## src/rtl/uart_cmd_parser_pkg.sv

```systemverilog
// Shared constants and FSM state type for the UART command parser.
package uart_cmd_parser_pkg;

  localparam logic [7:0] SYNC = 8'hA5;
  localparam logic [7:0] ACK  = 8'h06;
  localparam logic [7:0] NAK  = 8'h15;

  localparam logic [7:0] CMD_LOAD_JOB = 8'h01;
  localparam logic [7:0] CMD_START    = 8'h02;
  localparam logic [7:0] CMD_STOP     = 8'h03;
  localparam logic [7:0] CMD_PING     = 8'h04;

  typedef enum logic [2:0] {
    ST_IDLE,
    ST_CMD,
    ST_LEN,
    ST_PAYLOAD,
    ST_CSUM,
    ST_RESP
  } state_t;

endpackage

```

## src/rtl/uart_cmd_parser_job_ram.sv

```systemverilog
// Job buffer: single write port, registered read port; contents are not reset.
module job_ram #(
  parameter int DEPTH = 80,
  parameter int AW    = 7
) (
  input  logic          clk_hf,
  input  logic          we,
  input  logic [AW-1:0] waddr,
  input  logic [7:0]    wdata,
  input  logic [AW-1:0] raddr,
  output logic [7:0]    rdata
);

  logic [7:0] mem [DEPTH];

  always_ff @(posedge clk_hf) begin
    if (we && (int'(waddr) < DEPTH)) mem[waddr] <= wdata;
    if (int'(raddr) < DEPTH) rdata <= mem[raddr];
    else                     rdata <= 8'h00;
  end

endmodule

```

## src/rtl/uart_cmd_parser.sv

```systemverilog
// Frame parser for A5/CMD/LEN/payload/CSUM commands with ACK/NAK replies.
// state      | meaning
// ST_IDLE    | hunting for SYNC
// ST_CMD     | expecting command byte
// ST_LEN     | expecting length byte
// ST_PAYLOAD | collecting payload bytes
// ST_CSUM    | expecting checksum byte
// ST_RESP    | waiting for transmitter to accept the reply
module uart_cmd_parser
  import uart_cmd_parser_pkg::*;
#(
  parameter int MAX_LEN        = 80,
  parameter int TIMEOUT_CYCLES = 1_000_000
) (
  input  logic       clk_hf,
  input  logic       reset,
  input  logic       rx_valid,
  input  logic [7:0] rx_byte,
  input  logic       rx_error,
  input  logic       tx_busy,
  output logic       tx_start,
  output logic [7:0] tx_byte,
  input  logic [6:0] job_raddr,
  output logic [7:0] job_rdata,
  output logic [6:0] job_len,
  output logic       job_valid,
  output logic       job_load,
  output logic       mine_start,
  output logic       mine_stop,
  output logic [7:0] err_count
);

  localparam int TW = $clog2(TIMEOUT_CYCLES + 1);
  localparam logic [TW-1:0] TIMER_RELOAD = TW'(TIMEOUT_CYCLES - 1);

  state_t        state_q, state_d;
  logic [7:0]    cmd_q, len_q, csum_q, resp_q, tx_hold_q;
  logic [6:0]    pay_idx;
  logic [TW-1:0] timer_q;
  logic          resp_pend;
  logic          byte_ok, in_frame, abort, resp_set, load_ok, start_ok, stop_ok, ram_we;
  logic [7:0]    resp_val;

  assign byte_ok  = rx_valid && !rx_error;
  assign in_frame = state_q inside {ST_CMD, ST_LEN, ST_PAYLOAD, ST_CSUM};
  // An rx_error in RESP cancels the reply even if the transmitter is free.
  assign tx_start = resp_pend && !tx_busy && !(state_q == ST_RESP && rx_error);
  assign tx_byte  = tx_start ? resp_q : tx_hold_q;

  always_comb begin
    state_d  = state_q;
    abort    = 1'b0;
    resp_set = 1'b0;
    resp_val = NAK;
    load_ok  = 1'b0;
    start_ok = 1'b0;
    stop_ok  = 1'b0;
    ram_we   = 1'b0;
    if (state_q != ST_IDLE && rx_error) begin
      abort   = 1'b1;
      state_d = ST_IDLE;
    end else if (in_frame && !rx_valid && timer_q == '0) begin
      abort   = 1'b1;
      state_d = ST_IDLE;
    end else begin
      case (state_q)
        ST_IDLE:    if (byte_ok && rx_byte == SYNC) state_d = ST_CMD;
        ST_CMD:     if (byte_ok) state_d = ST_LEN;
        ST_LEN: begin
          if (byte_ok) begin
            if (rx_byte > 8'(MAX_LEN)) begin
              resp_set = 1'b1;
              state_d  = ST_IDLE;
            end else if (rx_byte == 8'h00) begin
              state_d = ST_CSUM;
            end else begin
              state_d = ST_PAYLOAD;
            end
          end
        end
        ST_PAYLOAD: begin
          if (byte_ok) begin
            ram_we = (cmd_q == CMD_LOAD_JOB);
            if (({1'b0, pay_idx} + 8'd1) == len_q) state_d = ST_CSUM;
          end
        end
        ST_CSUM: begin
          if (byte_ok) begin
            state_d  = ST_RESP;
            resp_set = 1'b1;
            if (rx_byte == csum_q) begin
              case (cmd_q)
                CMD_LOAD_JOB: begin
                  load_ok  = 1'b1;
                  resp_val = ACK;
                end
                CMD_START: if (len_q == 8'h00 && job_valid) begin
                  start_ok = 1'b1;
                  resp_val = ACK;
                end
                CMD_STOP: if (len_q == 8'h00) begin
                  stop_ok  = 1'b1;
                  resp_val = ACK;
                end
                CMD_PING: if (len_q == 8'h00) resp_val = ACK;
                default: ;
              endcase
            end
          end
        end
        ST_RESP:    if (tx_start) state_d = ST_IDLE;
        default:    state_d = ST_IDLE;
      endcase
    end
  end

  always_ff @(posedge clk_hf or posedge reset) begin
    if (reset) begin
      state_q    <= ST_IDLE;
      cmd_q      <= 8'h00;
      len_q      <= 8'h00;
      csum_q     <= 8'h00;
      resp_q     <= 8'h00;
      tx_hold_q  <= 8'h00;
      pay_idx    <= 7'd0;
      timer_q    <= TIMER_RELOAD;
      resp_pend  <= 1'b0;
      job_len    <= 7'd0;
      job_valid  <= 1'b0;
      job_load   <= 1'b0;
      mine_start <= 1'b0;
      mine_stop  <= 1'b0;
      err_count  <= 8'h00;
    end else begin
      state_q    <= state_d;
      job_load   <= load_ok;
      mine_start <= start_ok;
      mine_stop  <= stop_ok;

      if (byte_ok)                         timer_q <= TIMER_RELOAD;
      else if (in_frame && timer_q != '0)  timer_q <= timer_q - TW'(1);

      if (byte_ok) begin
        case (state_q)
          ST_CMD: begin
            cmd_q  <= rx_byte;
            csum_q <= rx_byte;
          end
          ST_LEN: begin
            len_q   <= rx_byte;
            csum_q  <= csum_q ^ rx_byte;
            pay_idx <= 7'd0;
          end
          ST_PAYLOAD: begin
            csum_q  <= csum_q ^ rx_byte;
            pay_idx <= pay_idx + 7'd1;
          end
          default: ;
        endcase
      end

      if (tx_start) begin
        tx_hold_q <= resp_q;
        resp_pend <= 1'b0;
      end
      if (resp_set) begin
        resp_pend <= 1'b1;
        resp_q    <= resp_val;
      end else if (abort && state_q == ST_RESP) begin
        resp_pend <= 1'b0;
      end

      if (ram_we && pay_idx == 7'd0) job_valid <= 1'b0;
      if (load_ok) begin
        job_valid <= 1'b1;
        job_len   <= len_q[6:0];
      end

      if (abort && err_count != 8'hFF) err_count <= err_count + 8'd1;
    end
  end

  job_ram #(.DEPTH(MAX_LEN), .AW(7)) u_job_ram (
    .clk_hf (clk_hf),
    .we     (ram_we),
    .waddr  (pay_idx),
    .wdata  (rx_byte),
    .raddr  (job_raddr),
    .rdata  (job_rdata)
  );

endmodule

```

## config.mk

```make
export PLATFORM = asap7
export DESIGN_NAME = uart_cmd_parser
export DESIGN_NICKNAME = d
export VERILOG_FILES = /design/src/rtl/uart_cmd_parser_pkg.sv /design/src/rtl/uart_cmd_parser_job_ram.sv /design/src/rtl/uart_cmd_parser.sv
export SDC_FILE = /design/constraint.sdc
export NUM_CORES = 1
export LEC_CHECK = 0
export ABC_AREA = 1
export BUFFER_PORTS_ARGS = -buffer_cell BUFx2_ASAP7_75t_R
export CORE_ASPECT_RATIO = 0.7
export CORE_UTILIZATION = 24
export CORNER = TC
export CTS_BUF_LIST = BUFx4_ASAP7_75t_R BUFx8_ASAP7_75t_R BUFx16f_ASAP7_75t_R
export DETAILED_ROUTE_END_ITERATION = 16
export SLEW_MARGIN = 0
export SYNTH_ARGS = -nofsm -noshare
export SYNTH_HDL_FRONTEND = slang
export SYNTH_SLANG_ARGS = --single-unit
```

## constraint.sdc

```tcl
# times in ps, capacitances in fF
create_clock -name clk_hf -period 500 [get_ports clk_hf]
set_clock_uncertainty 15 [all_clocks]
set_input_delay 25 -clock clk_hf [delete_from_list [all_inputs] [get_ports clk_hf]]
set_output_delay 25 -clock clk_hf [all_outputs]
set_load 1 [all_outputs]
```

Yosys cells after proc, flatten, opt, wreduce, memory -nomap -nowiden
Memories as Yosys holds them, arrays and structs flattened. A register that Yosys moved wholly into a read port is not among the register bits. Index checks and enable logic that the tools add are counted.

Flip-flop bits (word level): 90. Latch bits: 0. Bits in writable memories: 640. Bits in read-only memories: 0. Word-level logic and storage cells: 147. Memories kept: 1.

$add $sub $neg: 4. Multiply operators: 0. Div/mod/pow operators: 0. $lt $le $gt $ge: 3. Equal/unequal tests: 20. Shifts and indexed selects: 0. Mux-type cells: 64. Bitwise operators: 1. Reductions and logical operators: 39.

Memory list: u_job_ram.mem (depth 80, width 8, rd ports 1, clocked after Yosys merged registers in 1, wr ports 1, line uart_cmd_parser_job_ram.sv:14) `logic [7:0] mem [DEPTH];`.

Operator list (count): $mux 20 (2); $mux 1 (38); $mux 5 (7); $mux 3 (11); $logic_not 20->1 (1); $reduce_bool 20->1 (1); $sub 20x1->20 const B (1); $pmux 3 s6 (1); $eq 8x2->1 const B (2); $eq 8x8->1 (2); $logic_not 8->1 (2); $ne 4x2->1 const B (4); $pmux 8 s2 (1); $pmux 5 s3 (1); $logic_and 1x1->1 (14); $lt 7x7->1 const B (2); $pmux 7 s2 (1); $add 7x1->8 const B (1); $add 8x1->8 const B (1); $eq 8x1->1 const B (1); $eq 8x3->1 const B (1); $eq 8x8->1 const B (1); $gt 8x7->1 const B (1); $mux 8 (1); other kinds (18) (33).

Depth between registers and ports, before layout
Gate-level depths: netlist of the first run.

Depth in word-level cells: 9. Depth in mapped cells: 13. Gate-level depth less buffers: 12.

Cells and area by module
A second synthesis of the first run with hierarchy kept.

Cell total of the unflattened synthesis: 4242. Area, all modules: 553.573 µm².

By module, submodules not included: job_ram (instances 1, cells each 3707, area each 478.428 µm²); uart_cmd_parser (instances 1, cells each 535, area each 75.145 µm²).

Worst setup path before layout of the first run
No wires, ideal clock.

Path type: register to register. Start point: reg state_q[1]. End point: mem u_job_ram.mem[7][7]. Library setup time: 21.3 ps. Arrival time: 334.2 ps. Slack: 129.4 ps. Stages on the path, launching flop included: 13. Path buffers: 2. Cell sequence: DFFASRHQNx1 > INVx2 > AND3x2 > AND2x4 > INVx3 > NOR2x2 > INVx3 > NOR2x2 > BUFx6f > AND2x4 > BUFx3 > NAND2x2 > OAI21x1.

Longest elaborated chain between the ends: 9.

RTL lines: start, declared (line uart_cmd_parser.sv:36) `state_t state_q, state_d;`; start signal, assigned (line uart_cmd_parser.sv:135) `state_q <= state_d;`; $eq 3x1->1 (tied with other cells) (line uart_cmd_parser.sv:45) `assign in_frame = state_q inside {ST_CMD, ST_LEN, ST_PAYLOAD, ST_CSUM};`; $reduce_bool 4->1 (line uart_cmd_parser.sv:45); $logic_and 1x1->1 (2 in series) (line uart_cmd_parser.sv:62) `end else if (in_frame && !rx_valid && timer_q == '0) begin`; $mux 1 (line uart_cmd_parser.sv:62); $mux 1 * (line uart_cmd_parser.sv:59) `if (state_q != ST_IDLE && rx_error) begin`; $logic_and 1x1->1 * (line uart_cmd_parser_job_ram.sv:17) `if (we && (int'(waddr) < DEPTH)) mem[waddr] <= wdata;`; $mux 1 * (line uart_cmd_parser_job_ram.sv:17); $mux 1 (implied by the code) * (line uart_cmd_parser_job_ram.sv:17); end, declared (line uart_cmd_parser_job_ram.sv:14).

Mark *: on every way between the ends. The rest lies on a longest branch, timed or not.

Final worst setup path of the first run
Start point: reg state_q[1]. End point: mem u_job_ram.mem[62][1].

Same word-level chain as after synthesis.

==> flow_summary.toml, run 1 <==
[worst_setup_path]
cp-start-kind = "flop"
worstPathArrival_ps = 535
crit_path_max_fanout = 52
cp_cell_sequence = "INVx2 > AND3x2 > AND2x4 > INVx3 > NOR2x2 > INVx3 > NOR2x2 > BUFx6f > AND2x4 > NAND2x1 > OAI21x1"
path_buf_inv = 4
slowest_stage = "DFFASRHQNx1"
cpPeakStageDelay_ps = 78
reg2reg_depth = 11
reg2reg_to = "u_job_ram.mem[62][1]"
cp_top_family = "simple AND/OR/NAND/NOR gates"
crit_path_end_kind = "flop"
crit_type = "flop to flop"
reg2reg_slack_ps = 12
rr_startpoint = "state_q[1]"
cp.required_ps = 547

[synthesis]
synth_warnings = 1
syn_inst = 4059
netlist_area_um2 = 534
synth_area_per_cell_um2 = 0.132
ys_ff_latch = 733
yosysTopAreaCell = "DFFHQNx1"
ys_seq_area_share_pct = 41.4
synth_top_cell_area_share_pct = 35.4
yosys.cell_types.count = 41
synthTopCellsByArea = "DFFHQNx1 (35%), AO21x1 (19%), OAI21x1 (14%)"

[placed_design]
place_congestion = 0.558
io_buffer_count = 55
hpwl_um = 8640
dp_slack_ps = 30.6

[timing]
hold_viol = 0
setup_viol = 0
setup_tns_ps = 0
min_period_ps = 488
rsz0062_at_grt = "no"
fmax_ghz = 2.05
slew_violations = 0
setup_slack_ps = 11.7
slew_headroom_pct = 12.4
fin_crit_sh_pct = 97.7
worst_slew_pin_slew_ps = 280

[layout]
fin_util_pct = 25.3
n_antenna_cell = 0
drive_above_1_share_pct = 13.0
areaGrowthSynthToFinish_pct = 4.51
final_cell_mix = "AO21x1 (1180), DFFHQNx1 (648), OAI21x1 (640)"
fin_nets = 4043
layout_commonest_cell = "AO21x1"

[routing]
ant_nets = 0
avgViaCountPerCell = 8.36
drc = 0
initialDrtViolationCount = 916
m2_length_um = 5780
dr.pass1.iters = 4
num_vias = 37500
m3WireLength_um = 5810
wl_per_cell_um = 2.96
wl_m4_um = 1490
wl_um = 13300

[min_path]
hold-path-cell-count = 3
holdCritPathClass = "primary input to flop"
holdCritStartpoint = "rx_byte[5]"
holdPathEnd = "u_job_ram.mem[31][5]"

[clock_tree]
cts.clk_slew.worst_paths_ps = 18
cts_sinks = 733
clock_latency_ps = 90
h-tree-depth = 2
cts_tree = "built"
clockBufferDepth = 3
cts_setup_buffers = 0
numCtsBuffers = 41
ctsResizeCount = 0
cts_root_buffer = "BUFx16f"

[die]
row_count = 145
ios = 56
design.die.area_mm2 = 0.00242
die_w_um = 58.4
initial_core_util_pct = 24.2
coreArea_mm2 = 0.00221
die-height_um = 41.5

[global_route]
grt_pass1_vias = 32100
grt_pass1_wl_um = 19500
grt_overflow = 0
grt_start_max_net_pins = 113
grt_usage_pct = 6.39

[power]
irDropWorstVdd_mv = 3.22
p_leak_nw = 487
power.density_mw_per_mm2 = 7170

[run]
cap_violations = 0

[status]
run_status = "finished clean"
==> metrics by stage <==
step,hold slack [ps],power [mW],cells,instance area (um2)
after floorplan,17.9,2.55,4143,538
after global placement,37.8,2.68,4369,536
after detailed placement,37.4,2.69,4369,536
after CTS,0.437,4.02,4491,558
after global routing,6.96,4.10,4491,558
final,7.69,4.00,4491,558
==> flip-flops by register name, indices dropped and copies added (netlist names), 8 cells and up <==
register	count
u_job_ram.mem	640
timer_q	20
cmd_q	8
csum_q	8
err_count	8
len_q	8
tx_hold_q	8
u_job_ram.rdata	8
==> where the power goes <==
| part | leakage [nW] | total, mW | switching, mW | internal (mW) |
|---|---|---|---|---|
| Clock | 27.4 | 1.36 | 0.648 | 0.708 |
| Combinational | 308 | 0.790 | 0.504 | 0.286 |
| Sequential | 153 | 1.86 | 0.0687 | 1.79 |
| Total | 487 | 4.00 | 1.22 | 2.78 |
==> cell families (layout without fill, tap and decap cells) <==
logic type,Yosys count,in the layout,share of synthesized area [%]
buffers and inverters,590,501,7.52
DFF,733,733,41.4
other,1,85,0.00819
AOI/OAI and AO/OA,2100,2100,39.3
xor gates and xnor gates,28,28,0.841
and+or+nand+nor,607,607,10.9
==> cells in the mapped netlist (all sizes together) <==
master and instances:
AO21 1198, DFFHQN 648, OAI21 640, BUF 361, INV 229, NOR2 225
NAND2 199, AOI21 154, DFFASRHQN 85, OA21 77, AND2 68, AND3 64
XOR2 22, NOR3 14, NAND3 13, AO221 11, OAI22 11, OR3 10
AND4 7, XNOR2 6, AO22 5, AND5 3, AO32 3, OR2 3
AOI22 1, OR4 1, TIEHI 1
==> worst max path at each step <==
stage,end,cells past startpoint,slack [ps],start
floorplan,timer_q[0],1,116,reset
global placement,u_job_ram.mem[62][5],11,36,state_q[1]
detailed placement,u_job_ram.mem[62][5],11,31,state_q[1]
CTS,u_job_ram.mem[62][6],11,15,state_q[1]
global route,u_job_ram.mem[45][2],11,0.06,state_q[1]
finish,u_job_ram.mem[62][1],11,12,state_q[1]
==> worst register-to-register path: cells and delay by family (launching register included) <==
| family | cells | stage delay [ps] |
|---|---|---|
| AND/OR/NAND/NOR | 6 | 255 |
| buffers and inverters | 4 | 92 |
| flip-flops | 1 | 78 |
| AO/OA/AOI/OAI | 1 | 25 |
==> final cells by class <==
class | count | area, um2
Timing Repair Buffer | 198 | 18.6
Clock inverter | 14 | 2.23
Tie cell | 85 | 3.72
Inverter | 229 | 10.6
Multi-Input combinational cell | 2735 | 273
Tap cell | 437 | 12.7
Clock buffer | 60 | 16.4
Sequential cell | 733 | 221
Fill cell | 9206 | 1650
==> repair_timing <==
| item | in CTS | in global routing |
|---|---|---|
| setup endpoints to repair | 0 | 1 |
| hold endpoints to repair | 195 | 0 |
| hold buffers | 48 | 0 |
==> per-layer routing <==
| layer | share of wire [%] | vias up | GRT usage [%] |
|---|---|---|---|
| M2 | 43 | 21400 | 17.3 |
| M5 | 1.5 | 2 | 0.797 |
| M3 | 44 | 2227 | 11.4 |
| M1 | - | 13700 | - |
| M7 | 0 | - | 0 |
| M4 | 11 | 138 | 1.72 |
| M6 | 0.023 | 0 | 0 |
Note: power is estimated with default switching activity, not from simulation.
==> run 2: changes to the inputs <==
--- a/config.mk
+++ b/config.mk
@@ -12,6 +12,7 @@
 export CORNER = TC
 export CTS_BUF_LIST = BUFx4_ASAP7_75t_R BUFx8_ASAP7_75t_R BUFx16f_ASAP7_75t_R
 export DETAILED_ROUTE_END_ITERATION = 16
+export PLACE_DENSITY_LB_ADDON = 0.15
 export SLEW_MARGIN = 0
 export SYNTH_ARGS = -nofsm -noshare
 export SYNTH_HDL_FRONTEND = slang
==> constraint.sdc (replaced) <==
# times in ps, capacitances in fF
create_clock -name clk_hf -period 540 [get_ports clk_hf]
set_clock_uncertainty 15 [all_clocks]
set_input_delay 108 -clock clk_hf [delete_from_list [all_inputs] [get_ports clk_hf]]
set_output_delay 108 -clock clk_hf [all_outputs]
set_load 1 [all_outputs]
==> run 2 against run 1 <==
  * Routed wire length rose by 18%
  * Die area did not move
  * Clock-buffer cell count fell by 1
  * Cell count fell by 0.78%
  * Worst hold slack improved by 16 ps
  * Critical path type is now flop to output port
==> flow_summary.toml, run 2 (synthesis results as in run 1) <==
[placed_design]
hpwl_um = 10200
place_congestion = 0.551
io_buffer_count = 55

[power]
irDropWorstVdd_mv = 2.61
power.density_mw_per_mm2 = 6690
combPwrFrac_pct = 20.1
p_leak_nw = 484
total_power_mw = 3.71
internal_power_mw = 2.56
p_sw_mw = 1.15
swShare_pct = 31.1
p_seq_share_pct = 46.2
clockPowerShare_pct = 33.7

[global_route]
grt_start_max_net_pins = 114
grt_overflow = 0
grt_pass1_wl_um = 22100
grt_usage_pct = 7.57
grt_pass1_vias = 32100

[worst_setup_path]
crit_path_end_kind = "output port"
crit_path_max_fanout = 8
cp.required_ps = 417
cp-start-kind = "flop"
crit_type = "flop to output port"
worstPathArrival_ps = 395

[layout]
fin_nets = 4008
n_antenna_cell = 0
largest_reg_flops = 640
largestRegisters = "u_job_ram.mem (640), timer_q (20)"
layout_commonest_cell = "AO21x1"
max_flop_register = "u_job_ram.mem"
final_cell_mix = "AO21x1 (1180), DFFHQNx1 (648), OAI21x1 (640)"
areaGrowthSynthToFinish_pct = 3.86
drive_above_1_share_pct = 12.2

[timing]
fmax_ghz = 1.93
setup_tns_ps = 0
setup_viol = 0
slew_headroom_pct = 4.16
slew_violations = 0
fin_crit_sh_pct = 95.9
hold_viol = 0
worst_slew_pin_slew_ps = 307
min_period_ps = 518
rsz0062_at_grt = "no"

[routing]
initialDrtViolationCount = 761
dr.pass1.iters = 5
avgViaCountPerCell = 8.34
wl_per_cell_um = 3.53
wl_um = 15700
ant_nets = 0
num_vias = 37200
drc = 0

[clock_tree]
clockBufferDepth = 3
clock_latency_ps = 89
cts_root_buffer = "BUFx16f"
cts.clk_slew.worst_paths_ps = 18
h-tree-depth = 2
postCtsHoldBufs = 0
cts_tree = "built"
cts_sinks = 733
numCtsBuffers = 42

[status]
run_status = "finished clean"

[die]
row_count = 145
coreArea_mm2 = 0.00221
die_w_um = 58.4
die-height_um = 41.5
ios = 56
design.die.area_mm2 = 0.00242
initial_core_util_pct = 24.2

[min_path]
holdCritPathClass = "primary input to asynchronous set/reset pin"

[run]
cap_violations = 0
-- run 2: cell type report --
type                       count  area (um2)
clock buffer                  59        16.2
clock inverter                16        1.41
fill                        9723        1650
inverter                     229        10.6
multi-input combinational   2735         273
sequential                   733         221
tap                          437        12.7
tie                           85        3.72
timing repair buffer         162        16.2
-- run 2: worst max-delay path: stages (launching register included) --
cell         delay, ps
DFFASRHQNx1         75
INVx2               19
NOR2x1              27
AND3x1              39
NOR2x1              20
NAND2x1             32
INVx2               33
NOR2x1              16
AO21x1              21
BUFx2               21
-- run 2: what timing repair did --
| action | 4_1_cts | 5_1_grt |
|---|---|---|
| pin swaps | 0 | 0 |
| setup buffers | 0 | 1 |
| endpoints found under the setup margin | 1 | 1 |
| resized for setup | 1 | 0 |
-- run 2: power groups by stage --
stage | Clock [mW] | Sequential [mW] | Combinational [mW]
floorplan | 0 | 1.75 | 0.606
global placement | 0 | 1.77 | 0.751
detailed placement | 0 | 1.77 | 0.750
CTS | 1.27 | 1.72 | 0.752
global route | 1.32 | 1.71 | 0.788
finish | 1.25 | 1.71 | 0.747
-- run 2: worst paths after layout --
| check | slack [ps] | start | end | cells after the start |
|---|---|---|---|---|
| setup / recovery | 22 | state_q[1] | tx_byte[1] | 9 |
| max in group asynchronous | 335 | reset | cmd_q[7] | 3 |
| setup reg to reg | 23 | pay_idx[6] | u_job_ram.mem[54][7] | 7 |
| min in group clk_hf | 28 | tx_busy | resp_pend | 2 |
| hold reg to reg | 40 | timer_q[14] | timer_q[14] | 1 |
| hold / removal | 24 | reset | tx_hold_q[3] | 2 |
-- run 2: layer usage --
| metal | up-vias | GRT usage [%] | routed length, um |
|---|---|---|---|
| M6 | 0 | 0 | 0 |
| M3 | 1298 | 13.0 | 6580 |
| M5 | 0 | 0.917 | 227 |
| M1 | 13700 | - | - |
| M4 | 142 | 1.41 | 840 |
| M2 | 22100 | 21.7 | 8070 |
| M7 | - | 0 | 0 |
-- run 2: per-stage QoR --
stage / instances / hold WS [ps] / util, % / setup WS (ps) / instance area [um2]
final: 4456 / 23.7 / 25.1 / 22.2 / 555
after global routing: 4456 / 19.5 / 25.1 / 1.14 / 555
after CTS: 4455 / 11.0 / 25.1 / 5.05 / 554
after detailed placement: 4380 / 40.4 / 24.3 / 26.4 / 537
after global placement: 4380 / 40.2 / 24.3 / 21.5 / 537
after floorplan: 4143 / 38.4 / - / 73.4 / 538
==> run 3: changes to the inputs <==
--- a/config.mk
+++ b/config.mk
@@ -12,6 +12,7 @@
 export CORNER = TC
 export CTS_BUF_LIST = BUFx4_ASAP7_75t_R BUFx8_ASAP7_75t_R BUFx16f_ASAP7_75t_R
 export DETAILED_ROUTE_END_ITERATION = 16
+export MAX_ROUTING_LAYER = M5
 export PLACE_DENSITY_LB_ADDON = 0.15
 export SLEW_MARGIN = 0
 export SYNTH_ARGS = -nofsm -noshare
--- a/constraint.sdc
+++ b/constraint.sdc
@@ -3,4 +3,4 @@
 set_clock_uncertainty 15 [all_clocks]
 set_input_delay 108 -clock clk_hf [delete_from_list [all_inputs] [get_ports clk_hf]]
 set_output_delay 108 -clock clk_hf [all_outputs]
-set_load 1 [all_outputs]
+set_load 5 [all_outputs]
==> run 3 against run 2 <==
  * Power grew 2.4%
  * Routed wire length shrank 0.35%
  * Flip-flop and latch count is the same
  * Utilization grew 0.069 points
  * Maximum frequency grew 1.3%
  * Final area grew 0.28%
  * Global-route usage grew 2.2 points
  * First-iteration DRC count grew 0.92%
  * Worst hold slack gained 1.4 ps
==> flow_summary.toml, run 3 (synthesis results as in run 1) <==
[routing]
initialDrtViolationCount = 768
drc = 0
m3WireLength_um = 6540
wl_um = 15700
ant_nets = 0
wl_m4_um = 891
avgViaCountPerCell = 8.24
wl_per_cell_um = 3.51
maxUsedRoutingLayer = "M5"
num_vias = 36700
m2_length_um = 7990
dr.pass1.iters = 4

[power]
combPwrFrac_pct = 20.4
p_leak_nw = 485
p_seq_share_pct = 45.2
swShare_pct = 31.3
power.density_mw_per_mm2 = 6830
internal_power_mw = 2.61
clockPowerShare_pct = 34.4
irDropWorstVdd_mv = 3.75
p_sw_mw = 1.19

[worst_setup_path]
crit_type = "flop to output port"
crit_cells = 9
cp_cell_sequence = "INVx2 > NOR2x1 > AND3x1 > NOR2x1 > NAND2x1 > INVx2 > NOR2x1 > AO21x1 > BUFx2"
cp_top_family = "simple AND/OR/NAND/NOR gates"
crit_path_max_fanout = 8
cp.required_ps = 417
crit_path_end_kind = "output port"
cpMostUsedCell = "NOR2x1"
worstPathArrival_ps = 388
reg2reg_depth = 12
cpPeakStageDelay_ps = 66
cp-start-kind = "flop"
slowest_stage = "DFFASRHQNx1"
path_buf_inv = 3

[clock_tree]
cts_sinks = 733
cts_root_buffer = "BUFx16f"
clock_latency_ps = 91
h-tree-depth = 2
clockBufferDepth = 3
postCtsHoldBufs = 0
cts_tree = "built"
cts.clk_slew.worst_paths_ps = 17
numCtsBuffers = 44

[placed_design]
hpwl_um = 9970
place_congestion = 0.596
io_buffer_count = 55
placed_area_um2 = 537

[status]
run_status = "finished clean"

[timing]
worst_slew_pin_slew_ps = 206
fmax_ghz = 1.96
rsz0062_at_grt = "no"
slew_violations = 0
setup_viol = 0
slew_headroom_pct = 35.7
hold_viol = 0
min_period_ps = 511
fin_crit_sh_pct = 94.6
setup_tns_ps = 0

[die]
row_count = 145
coreArea_mm2 = 0.00221
die-height_um = 41.5
die_w_um = 58.4
design.die.area_mm2 = 0.00242
initial_core_util_pct = 24.2
ios = 56

[layout]
layout_commonest_cell = "AO21x1"
max_flop_register = "u_job_ram.mem"
n_antenna_cell = 0
largest_reg_flops = 640
nFillCells = 9684
areaGrowthSynthToFinish_pct = 4.14
fin_nets = 4009
largestRegisters = "u_job_ram.mem (640), timer_q (20)"
final_cell_mix = "AO21x1 (1180), DFFHQNx1 (648), OAI21x1 (640)"
drive_above_1_share_pct = 12.3
stdcell_area_um2 = 556

[global_route]
grt_pass1_vias = 31500
grt_start_max_net_pins = 117
grt_usage_pct = 9.81
grt_overflow = 0
grt_pass1_wl_um = 21900

[run]
cap_violations = 0

[min_path]
holdCritPathClass = "primary input to asynchronous set/reset pin"
-- run 3: final cells by class --
class	instances	area (um2)	area share [%]
multi-input combinational	2735	273	49.0
sequential	733	221	39.8
clock inverter	14	1.71	0.307
tie	85	3.72	0.669
inverter	229	10.6	1.90
clock buffer	65	17.4	3.13
tap	437	12.7	2.29
timing repair buffer	161	16.2	2.91
-- run 3: path summary, 6_finish.rpt --
kind,from,end,slack [ps]
max in group asynchronous,reset,tx_hold_q[5],373
min in group clk_hf,tx_busy,resp_pend,27
min,reset,err_count[2],25
max,state_q[1],tx_byte[1],29
max reg2reg,state_q[0],u_job_ram.mem[54][0],30
min reg2reg,tx_hold_q[3],tx_hold_q[3],41
-- run 3: power by group through the flow --
stage	clock network (mW)	logic [mW]	registers (mW)
2_1_floorplan	0	0.635	1.75
3_3_place_gp	0	0.776	1.77
3_5_place_dp	0	0.776	1.77
4_1_cts	1.33	0.783	1.72
5_1_grt	1.38	0.816	1.72
6_report	1.31	0.775	1.72
-- run 3: repair_timing --
action                                 4_1_cts  5_1_grt
setup endpoints to repair                    7        0
setup buffers                                3        0
endpoints found under the hold margin        0        0
resized for setup                            1        0
-- run 3: metal layers --
layer	vias to the layer above	GRT usage, %
M2	21600	21.6
M7	-	-
M1	13700	-
M3	1281	13.0
M5	0	0.900
M4	145	1.54
M6	0	-
-- run 3: metrics by stage --
step / util [%] / instances / worst slack (ps) / hold WS [ps] / total power, mW
final: 25.2 / 4459 / 28.9 / 25.1 / 3.80
after global placement: 24.3 / 4377 / 28.7 / 40.7 / 2.55
after global routing: 25.2 / 4459 / 4.39 / 17.9 / 3.92
after detailed placement: 24.3 / 4377 / 31.4 / 40.7 / 2.55
after floorplan: - / 4143 / 73.4 / 38.4 / 2.39
after CTS: 25.2 / 4459 / 8.17 / 5.78 / 3.84
